===== src/rtl/sample_player.sv =====
// Sample playback engine: a small sample FIFO drained at a fixed tick rate
// into a registered sample output for a PWM DAC, with priming and underrun tracking.
module sample_player #(
  parameter int unsigned SAMPLE_WIDTH = 8,
  parameter int unsigned FIFO_AW      = 4,
  parameter int unsigned TICK_DIV     = 2048,
  parameter int unsigned PRIME_LEVEL  = 8
) (
  input  logic                    i_clk,
  input  logic                    i_rst_n,
  input  logic [SAMPLE_WIDTH-1:0] i_wr_data,
  input  logic                    i_wr_valid,
  output logic                    o_wr_ready,
  input  logic                    i_play,
  output logic [SAMPLE_WIDTH-1:0] o_sample,
  output logic                    o_sample_strobe,
  output logic                    o_underrun,
  output logic [7:0]              o_underrun_cnt,
  output logic [FIFO_AW:0]        o_fifo_level,
  output logic                    o_busy
);

  localparam int unsigned DEPTH_N = 1 << FIFO_AW;
  localparam logic [FIFO_AW:0] DEPTH = {1'b1, {FIFO_AW{1'b0}}};
  localparam logic [FIFO_AW:0] PRIME_LVL = (FIFO_AW+1)'(PRIME_LEVEL);
  localparam logic [15:0] DIV_MAX = 16'(TICK_DIV - 1);
  localparam logic [SAMPLE_WIDTH-1:0] MID = {1'b1, {(SAMPLE_WIDTH-1){1'b0}}};

  typedef enum logic [1:0] {
    ST_IDLE  = 2'd0,
    ST_PRIME = 2'd1,
    ST_PLAY  = 2'd2
  } state_t;

  state_t                  r_state;
  logic [15:0]             r_div;
  logic [SAMPLE_WIDTH-1:0] r_mem [DEPTH_N];
  logic [FIFO_AW-1:0]      r_wr_ptr;
  logic [FIFO_AW-1:0]      r_rd_ptr;
  logic [FIFO_AW:0]        r_level;
  logic [SAMPLE_WIDTH-1:0] r_sample;
  logic                    r_strobe;
  logic                    r_underrun;
  logic [7:0]              r_ucnt;

  logic                    w_full;
  logic                    w_empty;
  logic                    w_push;
  logic                    w_tick;
  logic                    w_pop;
  logic                    w_stop;
  logic [SAMPLE_WIDTH-1:0] w_head;

  assign w_full  = (r_level == DEPTH);
  assign w_empty = (r_level == '0);
  assign w_push  = i_wr_valid && !w_full;
  // Tick is suppressed on the cycle play drops so the stop edge never races a pop.
  assign w_tick  = (r_state == ST_PLAY) && i_play && (r_div == DIV_MAX);
  // Emptiness is judged on the registered level, so a same-cycle write cannot satisfy the tick.
  assign w_pop   = w_tick && !w_empty;
  assign w_stop  = (r_state != ST_IDLE) && !i_play;
  assign w_head  = r_mem[r_rd_ptr];

  always_ff @(posedge i_clk) begin
    if (w_push) begin
      r_mem[r_wr_ptr] <= i_wr_data;
    end
  end

  always_ff @(posedge i_clk or negedge i_rst_n) begin
    if (!i_rst_n) begin
      r_wr_ptr <= '0;
      r_rd_ptr <= '0;
      r_level  <= '0;
    end else begin
      if (w_push) begin
        r_wr_ptr <= r_wr_ptr + 1'b1;
      end
      if (w_pop) begin
        r_rd_ptr <= r_rd_ptr + 1'b1;
      end
      unique case ({w_push, w_pop})
        2'b10:   r_level <= r_level + 1'b1;
        2'b01:   r_level <= r_level - 1'b1;
        default: r_level <= r_level;
      endcase
    end
  end

  always_ff @(posedge i_clk or negedge i_rst_n) begin
    if (!i_rst_n) begin
      r_state    <= ST_IDLE;
      r_div      <= '0;
      r_sample   <= MID;
      r_strobe   <= 1'b0;
      r_underrun <= 1'b0;
      r_ucnt     <= '0;
    end else begin
      r_strobe   <= 1'b0;
      r_underrun <= 1'b0;

      if (w_pop) begin
        r_sample <= w_head;
        r_strobe <= 1'b1;
      end

      if (w_tick && w_empty) begin
        r_underrun <= 1'b1;
        if (r_ucnt != 8'hFF) begin
          r_ucnt <= r_ucnt + 1'b1;
        end
      end

      if (w_stop && (r_sample != MID)) begin
        r_sample <= MID;
        r_strobe <= 1'b1;
      end

      unique case (r_state)
        ST_IDLE: begin
          r_div <= '0;
          if (i_play) begin
            r_state <= ST_PRIME;
            r_ucnt  <= '0;
          end
        end
        ST_PRIME: begin
          r_div <= '0;
          if (!i_play) begin
            r_state <= ST_IDLE;
          end else if (r_level >= PRIME_LVL) begin
            r_state <= ST_PLAY;
          end
        end
        ST_PLAY: begin
          if (!i_play) begin
            r_state <= ST_IDLE;
            r_div   <= '0;
          end else if (r_div == DIV_MAX) begin
            r_div <= '0;
          end else begin
            r_div <= r_div + 1'b1;
          end
        end
        default: begin
          r_state <= ST_IDLE;
          r_div   <= '0;
        end
      endcase
    end
  end

  assign o_wr_ready      = !w_full;
  assign o_sample        = r_sample;
  assign o_sample_strobe = r_strobe;
  assign o_underrun      = r_underrun;
  assign o_underrun_cnt  = r_ucnt;
  assign o_fifo_level    = r_level;
  assign o_busy          = (r_state != ST_IDLE);

endmodule


===== config.mk =====
export PLATFORM = asap7
export DESIGN_NAME = sample_player
export DESIGN_NICKNAME = d
export VERILOG_FILES = /design/src/rtl/sample_player.sv
export SDC_FILE = /design/constraint.sdc
export NUM_CORES = 1
export LEC_CHECK = 0
export ABC_AREA = 1
export BUFFER_PORTS_ARGS = -buffer_cell BUFx2_ASAP7_75t_R
export CORE_AREA = 1 1 17.1 17.3
export CORNER = TC
export DETAILED_ROUTE_END_ITERATION = 10
export DIE_AREA = 0 0 18.1 18.3
export GPL_ROUTABILITY_DRIVEN = 0
export PLACE_DENSITY_LB_ADDON = 0.3
export SYNTH_ARGS = -nofsm -noshare
export SYNTH_HDL_FRONTEND = slang
export SYNTH_SLANG_ARGS = --single-unit

===== constraint.sdc =====
# times in ps, capacitances in fF
create_clock -name i_clk -period 330 [get_ports i_clk]
set_input_delay 49.5 -clock i_clk [delete_from_list [all_inputs] [get_ports i_clk]]
set_output_delay 49.5 -clock i_clk [all_outputs]
set_load 1 [all_outputs]

==> run summary, run 1 <==
Status - completed
P_int - 1.72 mW
Fill count - 1335
Boundary Pins - 37
Initial Util - 0.490
Fin area - 144 µm²
CP required - 395 ps
Num CTS Buffers - 17
Register area share after synthesis - 0.439
Slew HR - 0.623
CTS Sinks - 177
Share of layout cells above drive strength 1 - 0.281
Via count - 8292
Final nets - 1077
Top routing layer used - M5
Place WS - 2.58 ps
Routed M2 length - 1020 µm
Startpoint types - flip-flop
Layout Area Growth over Synthesis - 12.9%
Clock group share of total power - 0.237
Psw - 801 µW
DR DRC count - 0
Critical Path AT - 382 ps
DP HPWL - 1670 µm
Final setup vio count - 0
M4 WL post-DR - 214 µm
Leading cell type in the layout, fill and taps excluded - INVx1
Core Rows - 60
Critical-path top delay cell - DFFASRHQNx1
Worst skew pair latency - 89 ps
Worst path cell trace - NOR2x2 -> NAND2x2 -> INVx1 -> NAND2x2 -> NOR2x2 -> INVx2 -> OR3x2 -> NOR2x1 -> NAND2x1 -> NOR2x1 -> INVx2 -> OAI21x1 -> AOI21x1
Clock Skew - 7.40 ps
Max Fclk - 3150 MHz
Worst hold-check path type - in -> async
Worst slew pin tran - 121 ps
Remaining global-route overflow - 0
Synth cell types - 46
Sequential power share - 0.441
Antenna-violating nets left - 0
Fin crit share - 0.961
Area of the mapped netlist - 127 µm²
Yosys warning total - 1
DR WL/cell - 2.01 µm
CP peak stage delay - 70 ps
Maxcap violations - 0
Most frequent cells in the layout - INVx1 (133), DFFHQNx1 (128), AO21x1 (111)
Number of buffers and inverters on the critical path - 3
Global-route wire length before repair - 3780 µm
CTS tree - built
Vias in the first global route - 7316
Final count of hold timing violations - 0
Critical path fanouts, max - 4
Ant diodes - 0
Max Slew Vio Count - 0
Clock root cell - BUFx4
Htree depth - 4
Mean Syn Cell Area - 0.134 µm²
Routed wire length - 2400 µm
Cell Pwr Density - 17600 nW/µm²
Die ar. - 331 µm²
Worst Setup End Kind - flip-flop
Seq cells post-synth - 177
Total track usage - 0.0889
Iter 0 DRT Violations - 159
Peak supply drop - 0.00495 V
Via density - 6.93
Logic pwr share - 0.322
Core region area - 260 µm²
Largest net degree at the start of global routing - 36
Synth Instances - 950
TritonRoute pass-1 iters - 4
Final Critical Period - 317 ps
Worst setup margin - 12.9 ps
PortBufs - 36
Clk slew on worst S/H paths - 19 ps
DP Area - 135 µm²
Maximum buffer depth of the clock tree - 2
Switching Share - 0.318
Detailed-routed wire length on M3 - 1140 µm
Die height - 18.3 µm
Worst path top cell family by delay - simple AND/OR/NAND/NOR gates
Critical setup path kind - reg -> reg
Die X - 18.1 µm
Leak - 120 nW
[worst paths after layout]
| check | cells past startpoint | from | slack [ps] | endpoint |
|---|---|---|---|---|
| hold reg to reg | 1 | o_sample[7]$_DFFE_PN1P_ | 59 | o_sample[7]$_DFFE_PN1P_ |
| hold / removal | 4 | i_rst_n | 3 | o_sample[7]$_DFFE_PN1P_ |
| min in group i_clk | 2 | i_wr_data[2] | 5 | r_mem[3][2]$_DFFE_PP_ |
| setup reg to reg | 13 | r_div[4]$_DFF_PN0_ | 13 | r_div[15]$_DFF_PN0_ |
| setup / recovery | 13 | r_div[4]$_DFF_PN0_ | 13 | r_div[15]$_DFF_PN0_ |
| max in group asynchronous | 5 | i_rst_n | 244 | r_rd_ptr[3]$_DFFE_PN0P_ |
[cells by family (layout without fill, tap and decap cells)]
family,Yosys count,count (layout),share of synthesized area
flops,177,177,0.439
xor+xnor,12,12,0.0154
buf+inv,180,259,0.0801
fa+ha+maj,1,1,0.00160
simple gates,286,286,0.221
compound gates,293,293,0.242
other cells,1,49,0.000344
[area by class of cell]
class	count	area, µm²	area share
Multi-Input combinational cell	592	61.4	0.428
Sequential cell	177	55.9	0.389
Timing Repair Buffer	86	7.07	0.0492
Inverter	141	6.30	0.0439
Clock buffer	21	4.48	0.0312
Tap cell	120	3.50	0.0244
Clock inverter	11	2.83	0.0197
Tie cell	49	2.14	0.0149
[routing by layer]
layer / vias to the layer above / global-route usage
M7: - / 0
M6: 0 / 0
M5: 0 / 0.0147
M4: 29 / 0.0231
M3: 384 / 0.169
M2: 4611 / 0.230
M1: 3268 / -
[synthesized netlist by cell type (all sizes together)]
cell type | number | area (µm²)
AO32 | 2 | 0.233
OA221 | 1 | 0.233
AO22 | 15 | 1.97
NOR2 | 103 | 9.48
INV | 141 | 6.28
AND3 | 25 | 2.67
XNOR2 | 3 | 0.481
OAI22 | 2 | 0.292
XOR2 | 9 | 1.47
AOI21 | 27 | 3.15
AOI22 | 1 | 0.146
AO21 | 112 | 9.81
AND4 | 5 | 0.510
AO221 | 16 | 2.33
DFFHQN | 128 | 37.3
OA21 | 96 | 9.80
NAND2 | 116 | 11.5
TIEHI | 1 | 0.0437
OA211 | 6 | 0.700
NOR3 | 1 | 0.160
AOI211 | 2 | 0.350
OR4 | 1 | 0.102
AOI221 | 2 | 0.408
AND2 | 18 | 1.63
BUF | 39 | 3.91
OR3 | 10 | 0.889
NAND3 | 6 | 1.09
FA | 1 | 0.204
OR2 | 1 | 0.0875
DFFASRHQN | 49 | 18.6
OA22 | 3 | 0.437
OAI21 | 8 | 0.933
[worst reg2reg max path, delay by kind of cell (launching register included)]
family	cells	stage delay, ps
compound gates	2	29
buf+inv	3	43
flops	1	70
simple gates	8	155
[power groups by stage]
stage / logic [mW] / registers, mW / clock network, mW
after CTS: 0.813 / 1.11 / 0.600
final: 0.812 / 1.11 / 0.596
after global routing: 0.856 / 1.12 / 0.615
after detailed placement: 0.805 / 1.14 / 0
after floorplan: 0.725 / 1.13 / 0
after global placement: 0.801 / 1.14 / 0
[sequential cells by signal (all words and copies together) (netlist names)]
signal	flops
r_wr_ptr	4
r_div	16
o_fifo_level	5
o_sample_strobe	1
r_state	2
o_underrun_cnt	8
o_sample	8
o_underrun	1
r_mem	128
r_rd_ptr	4
[through the flow]
step	total power, mW	std cells	utilization	hold slack (ps)	TNS, ps
3_3_place_gp	1.94	1149	0.519	59.4	0
5_1_grt	2.59	1197	0.553	0.758	-0.288
2_1_floorplan	1.85	998	-	22.8	0
4_1_cts	2.53	1191	0.550	0.812	0
6_report	2.52	1197	0.553	3.43	0
3_5_place_dp	1.94	1149	0.519	59.4	0
[repair_timing]
action,in CTS,in global routing
setup buffers,0,5
gates resized for setup,0,4
hold endpoints to repair,61,3
hold buffers,10,1
endpoints found under the setup margin,0,4
(Power assumes the default switching activity.)
==> inputs of run 2 (changes only) <==
- ABC_AREA: 1 -> unset
- CORE_AREA: 1 1 17.1 17.3 -> 1 1 16.9 17.1
- DIE_AREA: 0 0 18.1 18.3 -> 0 0 17.9 18.1
- REMOVE_ABC_BUFFERS: unset -> 1
==> run summary, run 2 <==
Detailed-routed wire length on M3 - 1100 µm (-3.9%)
Asr flop ratio synth - 0.277 (unchanged)
Critical path fanouts, max - 3 (-1)
Register area share after synthesis - 0.449 (+0.00988)
Ant diodes - 0 (unchanged)
Final setup vio count - 2 (+2)
Worst Setup End Kind - flip-flop
Synth area leader - DFFHQNx1
Startpoint types - flip-flop
Complex-gate fraction of the synthesized area - 0.187 (-0.0552)
DP HPWL - 1560 µm (-6.8%)
Layout Area Growth over Synthesis - 12.5%
P_int - 1.83 mW (+6.2%)
Seq cells post-synth - 177 (unchanged)
Maxcap violations - 0 (unchanged)
Routed M2 length - 985 µm (-3.2%)
Leak - 120 nW (-0.15%)
Critical setup path kind - reg -> reg
CTS tree - built
Largest family of logic cells by synthesized area - simple AND/OR/NAND/NOR gates
Most frequent cells in the layout - NAND2x1 (128), DFFHQNx1 (128), INVx1 (104)
Max Fclk - 2980 MHz (-5.4%)
Synth area leaders - DFFHQNx1 (30%), DFFASRHQNx1 (15%), NAND2x1 (9.0%)
Clk slew on worst S/H paths - 20 ps (about the same)
Total track usage - 0.0884 (-0.000580)
Vias in the first global route - 7375 (+0.81%)
Post-synthesis simple-gate area fraction - 0.259 (+0.0380)
PortBufs - 36 (unchanged)
TritonRoute pass-1 iters - 4 (unchanged)
CTS Sinks - 177 (unchanged)
Mean Syn Cell Area - 0.130 µm² (-3.0%)
Clock Skew - 6.94 ps (-0.457 ps)
Final Critical Period - 335 ps (+18.2 ps)
Top routing layer used - M5
Routed wire length - 2350 µm (-2.4%)
Worst slew pin tran - 153 ps (+32.2 ps)
Antenna-violating nets left - 0 (unchanged)
Slew HR - 0.523 (-0.100)
Largest registers - r_mem (128), r_div (16)
RSZ-0062 raised after global routing - true
Synth cell types - 31 (-33%)
Place WS - -7.96 ps (-10.5 ps)
Core Rows - 59 (-1.7%)
Via density - 6.94 (+0.11%)
Switching Share - 0.309 (-0.00900)
Max Slew Vio Count - 0 (unchanged)
Logic pwr share - 0.330 (+0.008)
Global-route wire length before repair - 3660 µm (-3.2%)
Worst skew pair latency - 86 ps (-2 ps)
Cell Pwr Density - 18900 nW/µm² (+7.5%)
Synth Instances - 958 (+0.84%)
Peak supply drop - 0.00652 V (+32%)
Worst setup margin - -5.26 ps (-18.2 ps)
Fin util - 0.555 (+0.00258)
Die height - 18.1 µm (-1.1%)
DR WL/cell - 1.95 µm (-2.8%)
Share of layout cells above drive strength 1 - 0.284 (+0.00280)
Post-synthesis xor/xnor area fraction - 0.0233 (+0.00796)
Critical Path AT - 401 ps (+19 ps)
Clock group share of total power - 0.189 (-0.048)
Yosys warning total - 1 (unchanged)
Sequential power share - 0.481 (+0.040)
Largest net degree at the start of global routing - 33 (-8.3%)
Post-synthesis adder-cell area fraction - 0.00164 (+0.0000361)
Maximum buffer depth of the clock tree - 2 (unchanged)
Via count - 8336 (+0.53%)
Area of the mapped netlist - 124 µm² (-2.2%)
Status - complete, but fails checks
Core region area - 252 µm² (-3.0%)
Clock root cell - BUFx4
Htree depth - 4 (unchanged)
Fill count - 1320 (-1.1%)
Iter 0 DRT Violations - 178 (+12%)
Dominant synthesized flop cell - DFFHQNx1
Final count of hold timing violations - 0 (unchanged)
DR DRC count - 0 (unchanged)
Top cell type's share of synthesized area - 0.300 (+0.00660)
Max FFs per register - 128 (unchanged)
Remaining global-route overflow - 0 (unchanged)
Worst hold-check path type - in -> reg
Num CTS Buffers - 17 (unchanged)
Final nets - 1084 (+0.65%)
Largest reg by FF count - r_mem
Psw - 815 µW (+1.8%)
Fin crit share - 1.02 (+0.0550)
Violated checks - setup timing
Initial Util - 0.494 (+0.00400)
Die X - 17.9 µm (-1.1%)
Synth cell count leaders - DFFHQNx1 (128), NAND2x1 (128), INVx1 (104), AO21x1 (89), NOR2x1 (87)
Die ar. - 324 µm² (-2.2%)
M4 WL post-DR - 228 µm (+6.5%)
Boundary Pins - 37 (unchanged)
CP required - 396 ps (about the same)
## run 2: repair_timing
action                                 in CTS  in global routing
pin swaps                                   5                  3
gates resized for setup                     0                  4
hold buffers                                1                  2
cloned                                      0                  2
setup buffers                               2                  6
setup endpoints to repair                   3                 37
endpoints found under the hold margin      30                  6
## run 2: cells by family (layout without fill, tap and decap cells)
logic type / after synthesis / after routing
xor gates and xnor gates: 18 / 18
and+or+nand+nor: 357 / 357
adders and majority gates: 1 / 1
AOI/OAI and AO/OA: 228 / 229
other: 1 / 49
buffers and inverters: 176 / 253
DFF: 177 / 177
## run 2: worst paths after layout
| path | slack [ps] | start | depth (start not counted) | end |
|---|---|---|---|---|
| worst min-delay path | 13 | i_wr_data[3] | 2 | r_mem[0][3]$_DFFE_PP_ |
| worst max register to register | -5 | r_div[0]$_DFF_PN0_ | 9 | o_fifo_level[2]$_DFFE_PN0P_ |
| worst min register to register | 60 | o_sample[1]$_DFFE_PN0P_ | 1 | o_sample[1]$_DFFE_PN0P_ |
| min in group asynchronous | 15 | i_rst_n | 3 | o_underrun_cnt[5]$_DFF_PN0_ |
| worst max-delay path | -5 | r_div[0]$_DFF_PN0_ | 9 | o_fifo_level[2]$_DFFE_PN0P_ |
| max in group asynchronous | 219 | i_rst_n | 4 | r_wr_ptr[3]$_DFFE_PN0P_ |
## run 2: final cells by class
class                      count  area, µm²  area share
multi-input combinational    605       58.9       0.421
clock buffer                  21       3.79      0.0271
inverter                     104       4.55      0.0325
clock inverter                11       1.02     0.00729
sequential                   177       55.9       0.399
tie                           49       2.14      0.0153
tap                          118       3.44      0.0246
timing repair buffer         117       10.2      0.0732
## run 2: layer usage
metal | global-route usage | up-vias
M1 | - | 3333
M2 | 0.222 | 4546
M3 | 0.170 | 425
M4 | 0.0214 | 32
M5 | 0.0204 | 0
M6 | 0 | 0
M7 | 0 | -
## run 2: critical path, stage by stage (launching register included)
cell and delay (ps):
DFFASRHQNx1 63, OR4x2 51, OR2x2 29, NOR3x1 18
AND2x2 27, FAx1 26, BUFx3 29, OR3x1 26
OA21x2 18, XNOR2x2 28
## run 2: stage by stage
stage | hold WS, ps | power, mW | setup TNS (ps) | area, µm² | cells
floorplan | 22.8 | 2.00 | -2746 | 121 | 934
finish | 12.8 | 2.64 | -5.53 | 140 | 1202
CTS | 1.70 | 2.63 | -6.75 | 139 | 1192
detailed placement | 60.6 | 2.14 | -14.1 | 134 | 1157
global route | 9.06 | 2.73 | -38.7 | 140 | 1202
global placement | 59.7 | 2.14 | -1.35 | 134 | 1157
## run 2: power by group through the flow
stage	Clock, mW	Sequential, mW	Combinational, mW
final	0.498	1.27	0.873
after floorplan	0	1.28	0.715
after detailed placement	0	1.29	0.853
after global routing	0.522	1.29	0.921
after global placement	0	1.29	0.846
after CTS	0.502	1.27	0.858
==> inputs of run 3 (changes only) <==
- PLACE_DENSITY: unset -> 0.71
- PLACE_DENSITY_LB_ADDON: 0.3 -> unset
==> run summary, run 3 (synthesis results as in run 2) <==
Status - completed
DR DRC count - 0 (unchanged)
DR WL/cell - 1.93 µm (-0.96%)
Max FFs per register - 128 (unchanged)
Worst path top cell family by delay - simple AND/OR/NAND/NOR gates
Vias in the first global route - 7254 (-1.6%)
Fin util - 0.564 (+0.00868)
Critical Path AT - 394 ps (-7 ps)
Core Rows - 59 (unchanged)
DP Area - 134 µm² (-0.24%)
CTS tree - built
Maximum buffer depth of the clock tree - 2 (unchanged)
Core region area - 252 µm² (unchanged)
Via density - 6.95 (+0.16%)
Startpoint types - flip-flop
Worst Setup End Kind - flip-flop
Boundary Pins - 37 (unchanged)
CP required - 396 ps (about the same)
FF/Latch Area - 55.9 µm² (unchanged)
Num CTS Buffers - 17 (unchanged)
Critical path fanouts, max - 6 (+3)
Die height - 18.1 µm (unchanged)
Final Critical Period - 328 ps (-7.16 ps)
Worst slew pin tran - 168 ps (+15.1 ps)
Switching Share - 0.310 (+0.00100)
Worst path cell trace - OR4x2 -> OR4x2 -> OR5x1 -> BUFx3 -> NOR2x2 -> AO21x1 -> AND3x1
CP peak stage delay - 61 ps (-2 ps)
Maxcap violations - 0 (unchanged)
Final Non-Filler Cells - 1194 (-0.67%)
Worst hold-check path type - in -> async
Peak supply drop - 0.00536 V (-18%)
Setup TNS - 0 ps (+5.53 ps)
Ant diodes - 0 (unchanged)
Max Fclk - 3050 MHz (+2.2%)
CTS Sinks - 177 (unchanged)
PortBufs - 36 (unchanged)
Fin crit share - 0.994 (-0.0217)
Inst Count DP - 1154 (-0.26%)
Worst skew pair latency - 87 ps (about the same)
Critical-path top delay cell - DFFASRHQNx1
Hold_ws - 0.235 ps (-12.6 ps)
Final nets - 1076 (-0.74%)
Via count - 8294 (-0.50%)
Sequential power share - 0.465 (-0.016)
P_int - 1.88 mW (+3.1%)
Most frequent cells in the layout - NAND2x1 (128), DFFHQNx1 (128), INVx1 (104)
Iter 0 DRT Violations - 197 (+11%)
DP HPWL - 1550 µm (-0.46%)
Clock Skew - 8.05 ps (+1.12 ps)
Largest net degree at the start of global routing - 38 (+15%)
Clock group share of total power - 0.216 (+0.027)
Place WS - -0.0166 ps (+7.95 ps)
Fin area - 142 µm² (+1.6%)
Worst setup margin - 1.90 ps (+7.16 ps)
TritonRoute pass-1 iters - 3 (-1)
Multi-input gate area - 58.8 µm² (-0.17%)
Cell Pwr Density - 19200 nW/µm² (+1.7%)
Remaining global-route overflow - 0 (unchanged)
Slew HR - 0.476 (-0.0471)
Max Slew Vio Count - 0 (unchanged)
Critical setup path kind - reg -> reg
Leak - 121 nW (+0.65%)
Global-route wire length before repair - 3670 µm (+0.27%)
Total track usage - 0.0876 (-0.000709)
Antenna-violating nets left - 0 (unchanged)
Final setup vio count - 0 (-2)
RSZ-0062 raised after global routing - true
Logic pwr share - 0.319 (-0.011)
Layout Area Growth over Synthesis - 14.2%
Largest reg by FF count - r_mem
Initial Util - 0.494 (unchanged)
Fill count - 1329 (+0.68%)
CP most frequent cell - OR4x2
Number of buffers and inverters on the critical path - 1 (unchanged)
Overall power - 2.73 mW (+3.2%)
Die ar. - 324 µm² (unchanged)
Die X - 17.9 µm (unchanged)
Clk slew on worst S/H paths - 19 ps (about the same)
Clock root cell - BUFx4
Htree depth - 4 (unchanged)
Largest registers - r_mem (128), r_div (16)
Routed wire length - 2310 µm (-1.6%)
Psw - 844 µW (+3.6%)
Final count of hold timing violations - 0 (unchanged)
Share of layout cells above drive strength 1 - 0.283 (-0.00160)
==> run 3: path summary, 6_finish.rpt <==
check / from / endpoint / slack (ps) / cells past startpoint
min reg2reg: o_sample[1]$_DFFE_PN0P_ / o_sample[1]$_DFFE_PN0P_ / 61 / 1
max: r_div[0]$_DFF_PN0_ / o_underrun_cnt[3]$_DFF_PN0_ / 2 / 7
min in group i_clk: i_play / r_state[0]$_DFFE_PN0P_ / 6 / 3
min: i_rst_n / o_underrun_cnt[4]$_DFF_PN0_ / 0.2 / 2
max in group asynchronous: i_rst_n / r_wr_ptr[0]$_DFFE_PN0P_ / 224 / 3
max reg2reg: r_div[0]$_DFF_PN0_ / o_underrun_cnt[3]$_DFF_PN0_ / 2 / 7
==> run 3: layout make-up <==
cell class / instances / share of cell area
well taps: 118 / 0.0242
multi-input cells: 604 / 0.413
clock buffers: 21 / 0.0315
clock inverters: 11 / 0.0226
inverters: 104 / 0.0320
repair buffers: 110 / 0.0680
flip-flops and latches: 177 / 0.393
tie cells: 49 / 0.0151
==> run 3: power by group through the flow <==
| stage | combinational, mW | clock, mW | sequential, mW |
|---|---|---|---|
| finish | 0.869 | 0.590 | 1.27 |
| global route | 0.918 | 0.612 | 1.29 |
| CTS | 0.859 | 0.596 | 1.27 |
| detailed placement | 0.852 | 0 | 1.29 |
| global placement | 0.846 | 0 | 1.29 |
| floorplan | 0.715 | 0 | 1.28 |
==> run 3: timing repair <==
action	4_1_cts	5_1_grt
gates resized for setup	1	6
pin swaps	2	6
hold endpoints to repair	35	0
cloned	0	1
setup endpoints to repair	3	10
hold buffers	1	0
setup buffers	0	6
==> run 3: layer usage <==
layer	global-route usage	routed length, µm
M7	0	0
M3	0.175	1130
M2	0.219	960
M4	0.0191	199
M5	0.0157	23
M6	0	0
